==> config.mk <==
export PLATFORM = ihp-sg13g2
export DESIGN_NAME = trig_request_arbiter
export DESIGN_NICKNAME = d
export VERILOG_FILES = /design/src/rtl/trig_request_arbiter.sv
export SDC_FILE = /design/constraint.sdc
export NUM_CORES = 1
export LEC_CHECK = 0
export BUFFER_PORTS_ARGS = -buffer_cell sg13g2_buf_2
export CAP_MARGIN = 0
export CORE_UTILIZATION = 40
export CTS_CLUSTER_DIAMETER = 30
export DETAILED_ROUTE_END_ITERATION = 6
export GPL_TIMING_DRIVEN = 0
export PLACE_DENSITY = 0.64
export SKIP_CTS_REPAIR_TIMING = 1
export SLEW_MARGIN = 20
export SYNTH_ARGS = -nofsm -noshare
export SYNTH_HDL_FRONTEND = slang
export SYNTH_SLANG_ARGS = --single-unit
==> constraint.sdc <==
create_clock -name sys_clk -period 4.2 [get_ports sys_clk]
set_input_delay 0.21 -clock sys_clk [delete_from_list [all_inputs] [get_ports sys_clk]]
set_output_delay 0.21 -clock sys_clk [all_outputs]
set_load 0.05 [all_outputs]
==> src/rtl/trig_request_arbiter.sv <==
// Round-robin arbiter sharing one sin/cos unit between NUM_REQ requesters.
// Tags ride a fixed-latency shift register to route results back.
module trig_request_arbiter #(
    parameter int DATA_WIDTH   = 16,
    parameter int NUM_REQ      = 3,
    parameter int TRIG_LATENCY = 20,
    parameter int TAG_WIDTH    = 3
) (
    input  logic                          sys_clk,
    input  logic                          reset,
    input  logic [NUM_REQ*DATA_WIDTH-1:0] req_phase_in,
    input  logic [NUM_REQ-1:0]            req_valid_in,
    output logic [NUM_REQ-1:0]            req_ready_out,
    output logic [DATA_WIDTH-1:0]         trig_phase_out,
    output logic                          trig_phase_valid_out,
    input  logic [DATA_WIDTH-1:0]         trig_sin_in,
    input  logic [DATA_WIDTH-1:0]         trig_cos_in,
    input  logic                          trig_valid_in,
    output logic [DATA_WIDTH-1:0]         resp_sin_out,
    output logic [DATA_WIDTH-1:0]         resp_cos_out,
    output logic [NUM_REQ-1:0]            resp_valid_out,
    output logic                          sync_error_out
);

    logic [TAG_WIDTH-1:0]  ptr_q, ptr_d;
    logic [NUM_REQ-1:0]    gnt;
    logic [TAG_WIDTH-1:0]  gnt_idx;
    logic                  gnt_any;
    logic [DATA_WIDTH-1:0] gnt_phase;

    logic [DATA_WIDTH-1:0] phase_q, phase_d;
    logic                  pvalid_q, pvalid_d;
    logic [TAG_WIDTH-1:0]  tag_q, tag_d;

    logic [TRIG_LATENCY-1:0]                slot_v_q, slot_v_d;
    logic [TRIG_LATENCY-1:0][TAG_WIDTH-1:0] slot_tag_q, slot_tag_d;
    logic                                   out_v;
    logic [TAG_WIDTH-1:0]                   out_tag;

    logic [DATA_WIDTH-1:0] rsin_q, rsin_d;
    logic [DATA_WIDTH-1:0] rcos_q, rcos_d;
    logic [NUM_REQ-1:0]    rvalid_q, rvalid_d;
    logic                  err_q, err_d;

    // Grant the first valid requester at or after the pointer, wrapping.
    always_comb begin
        gnt       = '0;
        gnt_idx   = '0;
        gnt_any   = 1'b0;
        gnt_phase = '0;
        for (int k = 0; k < NUM_REQ; k++) begin
            for (int i = 0; i < NUM_REQ; i++) begin
                if (!gnt_any && req_valid_in[i] &&
                    ((int'(ptr_q) + k) % NUM_REQ == i)) begin
                    gnt_any   = 1'b1;
                    gnt[i]    = 1'b1;
                    gnt_idx   = TAG_WIDTH'(i);
                    gnt_phase = req_phase_in[i*DATA_WIDTH +: DATA_WIDTH];
                end
            end
        end
    end

    // Issue stage: register the granted phase and advance the pointer.
    always_comb begin
        ptr_d    = ptr_q;
        phase_d  = phase_q;
        tag_d    = tag_q;
        pvalid_d = gnt_any;
        if (gnt_any) begin
            ptr_d   = (gnt_idx == TAG_WIDTH'(NUM_REQ - 1)) ? '0
                                                           : gnt_idx + TAG_WIDTH'(1);
            phase_d = gnt_phase;
            tag_d   = gnt_idx;
        end
    end

    // Tag pipeline: output slot lines up with the unit's result strobe.
    always_comb begin
        slot_v_d   = {slot_v_q[TRIG_LATENCY-2:0], pvalid_q};
        slot_tag_d = {slot_tag_q[TRIG_LATENCY-2:0], tag_q};
    end

    assign out_v   = slot_v_q[TRIG_LATENCY-1];
    assign out_tag = slot_tag_q[TRIG_LATENCY-1];

    // Route matched results to their owner; flag any slot/result mismatch.
    always_comb begin
        rvalid_d = '0;
        rsin_d   = rsin_q;
        rcos_d   = rcos_q;
        err_d    = err_q;
        if (trig_valid_in && out_v) begin
            rsin_d = trig_sin_in;
            rcos_d = trig_cos_in;
            for (int i = 0; i < NUM_REQ; i++) begin
                rvalid_d[i] = (out_tag == TAG_WIDTH'(i));
            end
        end
        if (trig_valid_in != out_v) begin
            err_d = 1'b1;
        end
    end

    // State registers, cleared asynchronously.
    always_ff @(posedge sys_clk or posedge reset) begin
        if (reset) begin
            ptr_q      <= '0;
            phase_q    <= '0;
            pvalid_q   <= 1'b0;
            tag_q      <= '0;
            slot_v_q   <= '0;
            slot_tag_q <= '0;
            rsin_q     <= '0;
            rcos_q     <= '0;
            rvalid_q   <= '0;
            err_q      <= 1'b0;
        end else begin
            ptr_q      <= ptr_d;
            phase_q    <= phase_d;
            pvalid_q   <= pvalid_d;
            tag_q      <= tag_d;
            slot_v_q   <= slot_v_d;
            slot_tag_q <= slot_tag_d;
            rsin_q     <= rsin_d;
            rcos_q     <= rcos_d;
            rvalid_q   <= rvalid_d;
            err_q      <= err_d;
        end
    end

    assign req_ready_out        = gnt;
    assign trig_phase_out       = phase_q;
    assign trig_phase_valid_out = pvalid_q;
    assign resp_sin_out         = rsin_q;
    assign resp_cos_out         = rcos_q;
    assign resp_valid_out       = rvalid_q;
    assign sync_error_out       = err_q;

endmodule
==> results of run 1 <==
per-layer routing:
metal | part of all wire (%) | wire length, µm | track usage, % | up-vias
Metal5 | 0 | 0 | 0 | -
Metal1 | - | - | - | 1699
Metal4 | 1.6 | 252 | 0 | 0
Metal2 | 52 | 8300 | 15.9 | 1483
Metal3 | 46 | 7360 | 11.4 | 54
synth_stat cells, types with 3 or more instances:
library cell and n:
nand2b_1 6, mux2_1 32, or4_1 5, dfrbpq_1 116, inv_1 24, a21o_1 3
nand3_1 5, nand3b_1 7, and2_1 18, nor3_1 4, buf_1 10, nand2_1 3
nor2_1 3, a21oi_1 7, o21ai_1 28, a221oi_1 14
cell families after synthesis:
logic type | after synthesis
muxes | 32
DFF | 116
and+or+nand+nor | 56
AOI/OAI and AO/OA | 53
buffers and inverters | 39
sequential cells by signal, summed over array words and instances, names as in the netlist:
name and count:
trig_phase_valid_out 1, resp_cos_out 16, trig_phase_out 16, slot_v_q 20, resp_sin_out 16, tag_q 1, slot_tag_d 38, ptr_q 2
out_tag 2, sync_error_out 1, resp_valid_out 3
per-stage QoR:
step / setup slack, ns / total power, mW / area [µm²] / cells / util, %
final: 2.23 / 2.92 / 11000 / 587 / 58.8
after global routing: 2.11 / 3.02 / 11000 / 587 / 58.8
after CTS: 2.32 / 2.89 / 10100 / 531 / 53.9
after detailed placement: 2.57 / 1.99 / 9190 / 470 / 49.0
after global placement: 1.07 / 1.98 / 8940 / 436 / 47.7
after floorplan: 1.79 / 1.87 / 7670 / 296 / -
worst min path at each step:
stage                startpoint           endpoint  depth (start not counted)
2_1_floorplan    slot_tag_d[57]         out_tag[0]                          0
3_3_place_gp        slot_v_q[5]        slot_v_q[6]                          0
3_5_place_dp     slot_tag_d[21]     slot_tag_d[24]                          0
4_1_cts        req_phase_in[33]  trig_phase_out[1]                          3
5_1_grt         req_phase_in[9]  trig_phase_out[9]                          3
6_report       req_phase_in[16]  trig_phase_out[0]                          3
area by class of cell:
type,instances,share of cell area (%)
sequential,116,51.6
timing repair buffer,230,22.1
multi-input combinational,141,15.5
clock buffer,49,7.77
buffer,15,1.38
inverter,24,1.19
clock inverter,12,0.593
critical path, cell delays in order (launching register included):
cell and delay (ns):
dfrbpq_1 0.19, buf_8 0.08, buf_1 0.13, a21o_1 0.14, a221oi_1 0.37, buf_8 0.18, buf_1 0.19, a221oi_1 0.14
o21ai_1 0.06, dlygate4sd3_1 0.38
power groups by stage:
stage                     logic, mW  registers (mW)  clock network, mW
after floorplan               0.101            1.77                  0
after CTS                     0.327            1.65              0.911
final                         0.371            1.65              0.896
after detailed placement      0.327            1.66                  0
after global placement        0.312            1.67                  0
after global routing          0.392            1.66              0.972
==> reports/qor.yml, run 1 <==
run_status: "finished with violations"
failing_checks: "fanout limit"
fp.dieArea_um2: 30100
ys_dominant_reg_cell: "dfrbpq_1"
clockRootBuffer: "buf_4"
timing_worst_slew_pin_value_ns: 0.441
finalMaxSlewViolations: 0
gp_congestion: 0.591
setup_viol: 0
ant_nets: 0
seq_power_share_pct: 56.5
grt_pass1_vias: 3286
hold_violations: 0
start_util_pct: 40.9
dr.first_iter.drc_count: 152
synth.area.mux_share_pct: 7.57
leakage_dissipation_nw: 577
ff_latch_area_um2: 5680
groute.usage.overall_pct: 6.70
final_min_period_over_clock_period_pct: 46.9
yosysSeqAreaShare_pct: 74.1
port-buffer-count: 140
h-tree-depth: 5
grt_pass1_wl_mm: 23.1
core_area_um2: 18700
area_growth_pct: 43.7
grt_setup_unrepaired: "no"
timing.critical_path.from: "ptr_q[1]"
cts-buffers-inserted: 49
synth_largest_area_cell: "dfrbpq_1"
start_kind: "flop"
power-per-cell-area_nw_per_um2: 264
detailed_route_drc_error_count: 0
yosysUniqueCellTypes: 23
fraction_of_power_spent_switching_nets_pct: 19.5
final_period_minus_worst_setup_slack_ns: 1.97
ys_warn_count: 1
total_negative_slack_ns: 0
p_comb_share_pct: 12.7
antenna_cells: 0
multi_input_comb_area_um2: 1700
final_nets: 663
post_synth_instance_area_um2: 7670
clk_path_buf_depth: 3
crit_path_kind: "flop to flop"
layout.filler_cells: 926
tritoncts_clock_tree: "built"
clkSinkCount: 116
internal_power_mw: 2.34
synth.net_count: 382
insertion_delay_to_the_later_sink_of_the_worst_skew_pair_ns: 0.41
route.vias.total: 3236
commonest_non_fill_non_tap_cells_in_the_layout: "142 x buf_2, 116 x dfrbpq_1, 56 x dlygate4sd3_1"
worstReg2RegStart: "ptr_q[1]"
cts.reportedPaths.clkPinSlew_ns: 0.04
syn_avg_cell_area_um2: 25.9
estimated_wirelength_of_the_detail_placed_design_mm: 11.0
crit_required_ns: 4.49
synth_compound_gate_area_share_pct: 7.43
capture_point_of_the_worst_reg_to_reg_path: "trig_phase_out[8]"
via_per_inst: 5.51
drv_fanout: 1
setup.reg_to_reg.worst_slack_ns: 2.23
timing.clock.skew_ns: 0.00727
grt_max_degree: 17
worst_hold_slack_ns: 0.0151
postSynthCellCount: 296
end_kind: "flop"
worstHoldPathType: "input pin to flop"
fmax_ghz: 0.507
die_h_um: 173
simple_gate_portion_of_the_synthesized_area_pct: 7.22
antenna_found_initial: 0
irDropWorstVdd_uv: 2050
synthXorXnorAreaFrac_pct: 0
num_tap_cells: 0
synth_comb_area_leader: "multiplexers"
global_route.overflow_total: 0
path_max_fanout: 8
synthDominantCellAreaShare_pct: 74.1
total_iterations_of_the_first_detailed_routing_run: 4
power.share.clock_pct: 30.7
io_pins: 142
final_common_cell: "buf_2"
arrival_ns: 2.26
timing.max_cap.violations: 0
worst_r2r_path_depth: 9
fp-row-count: 36
avgRoutedWirePerCell_um: 27.1
power.switching_mw: 0.570
drive_above_1_share_pct: 33.0
yosys_register_bits: 116
totalWireLength_mm: 15.9
die_x_um: 173
worst_setup_path_endpoint: "trig_phase_out[8]"
synth_top_cells_by_area: "dfrbpq_1 74%, mux2_1 7.6%, o21ai_1 3.3%"
worst_slew_margin_rel_pct: 82.4
(Power assumes the default switching activity.)
==> run 2, diff against run 1 <==
- PLACE_DENSITY: 0.64 -> 0.67
- clock period: 4.2 -> 1.8 ns (I/O delays scaled with it)
==> reports/qor.yml, run 2 (synthesis results as in run 1) <==
path_max_fanout: 8
grt_pass1_wl_mm: 23.0
metal4RoutedLength_um: 522
via_per_inst: 5.65
fmax_ghz: 0.598
estimated_wirelength_of_the_detail_placed_design_mm: 11.1
largest_register_ff_count: 38
start_kind: "flop"
crit_required_ns: 1.71
irDropWorstVdd_uv: 7240
detailed_route_drc_error_count: 0
die_h_um: 173
grt_setup_unrepaired: "no"
timing.clock.skew_ns: 0.00480
critical_path.max_stage_delay_ns: 0.22
h-tree-depth: 5
fraction_of_power_spent_switching_nets_pct: 19.7
hold_violations: 0
cts-buffers-inserted: 49
route.layer.metal2.wl_mm: 9.21
setup_viol: 0
power.share.clock_pct: 30.5
failing_checks: "fanout limit"
arrival_ns: 1.58
clkSinkCount: 116
fp-row-count: 36
clk_path_buf_depth: 3
antenna_found_initial: 0
fp.dieArea_um2: 30100
metal3RoutedLength_mm: 7.45
p_comb_share_pct: 13.2
cts.reportedPaths.clkPinSlew_ns: 0.04
commonest_non_fill_non_tap_cells_in_the_layout: "142 x buf_2, 116 x dfrbpq_1, 74 x dlygate4sd3_1"
route.vias.total: 3431
cp_slowest_cell: "o21ai_1"
layout.filler_cells: 890
seq_power_share_pct: 56.3
final_common_cell: "buf_2"
worst_r2r_path_depth: 8
globalRoutemetal4Util_pct: 0
crit_path_kind: "flop to output port"
gp_congestion: 0.598
groute.usage.overall_pct: 6.71
worstHoldPathType: "input pin to async pin"
cp.buffers_inverters: 5
capture_point_of_the_worst_reg_to_reg_path: "trig_phase_out[14]"
grt_pass1_vias: 3386
metal2_usage_pct: 16.1
run_status: "finished with violations"
timing_worst_slew_pin_value_ns: 0.352
global_route.overflow_total: 0
post-route-util_pct: 60.5
cp_cell_sequence: "buf_8, buf_1, nand2b_1, a21oi_1, o21ai_1, buf_1, inv_1, buf_2"
place_worst_setup_slack_ns: 0.258
start_util_pct: 40.9
leakage_dissipation_nw: 569
total_iterations_of_the_first_detailed_routing_run: 6
io_pins: 142
internal_power_mw: 5.49
power-per-cell-area_nw_per_um2: 603
port-buffer-count: 140
worst_path_dominant_cell_family: "buffers and inverters"
worstReg2RegStart: "ptr_q[1]"
grt_util_metal3_pct: 11.3
dr.first_iter.drc_count: 125
final_period_minus_worst_setup_slack_ns: 1.67
worst_slew_margin_rel_pct: 86.0
tritoncts_clock_tree: "built"
post_route_worst_setup_slack_ns: 0.128
busiest_layer: "Metal2"
finalMaxSlewViolations: 0
final_min_period_over_clock_period_pct: 92.9
insertion_delay_to_the_later_sink_of_the_worst_skew_pair_ns: 0.42
crit_path_frequent_cell: "buf_1"
core_area_um2: 18700
num_tap_cells: 0
clockRootBuffer: "buf_4"
grt_max_degree: 17
fin_total_pwr_mw: 6.84
die_x_um: 173
area_growth_pct: 47.8
timing.max_cap.violations: 0
totalWireLength_mm: 17.2
end_kind: "output port"
total_negative_slack_ns: 0
setup.reg_to_reg.worst_slack_ns: 0.16
drv_fanout: 1
ant_nets: 0
avgRoutedWirePerCell_um: 28.3
final_nets: 683
antenna_cells: 0
power.switching_mw: 1.34
drive_above_1_share_pct: 32.1
run 2: worst max path at each step:
stage | from | end | slack (ns) | cells past startpoint
finish | ptr_q[1] | req_ready_out[2] | 0.13 | 8
global route | ptr_q[1] | req_ready_out[2] | 0.02 | 8
CTS | ptr_q[1] | req_ready_out[1] | 0.10 | 6
detailed placement | ptr_q[1] | trig_phase_out[9] | 0.26 | 8
global placement | reset | resp_valid_out[1] | 0.08 | 2
floorplan | reset | out_tag[0] | 0.49 | 1
run 2: worst min-delay path, cell delays in order:
cell	delay [ns]
buf_2	0.06
inv_2	0.05
buf_1	0.14
run 2: metal layers:
| metal | share of wire, % | vias up |
|---|---|---|
| Metal1 | - | 1742 |
| Metal2 | 54 | 1603 |
| Metal3 | 43 | 86 |
| Metal4 | 3.0 | 0 |
| Metal5 | 0 | - |
run 2: power by group through the flow:
stage	registers [mW]	logic, mW	clock network [mW]
after floorplan	4.12	0.236	0
after global placement	3.88	0.727	0
after detailed placement	3.87	0.761	0
after CTS	3.85	0.761	2.12
after global routing	3.87	0.951	2.27
final	3.85	0.902	2.09
run 2: stage by stage:
step | hold WS [ns] | cell area, µm² | cells
final | 0.0508 | 11300 | 607
after global routing | 0.0376 | 11300 | 607
after CTS | -0.162 | 10100 | 532
after detailed placement | 0.184 | 9200 | 471
after global placement | 0.186 | 8940 | 436
after floorplan | 0.184 | 7670 | 296
run 2: layout make-up:
cell class              instances  area, µm²  share of cell area [%]
multi-input cells             141       1700                    15.0
clock buffers                  49        856                    7.56
repair buffers                250       2740                    24.2
inverters                      24        132                    1.17
clock inverters                12       65.3                   0.576
plain buffers                  15        152                    1.34
flip-flops and latches        116       5680                    50.1
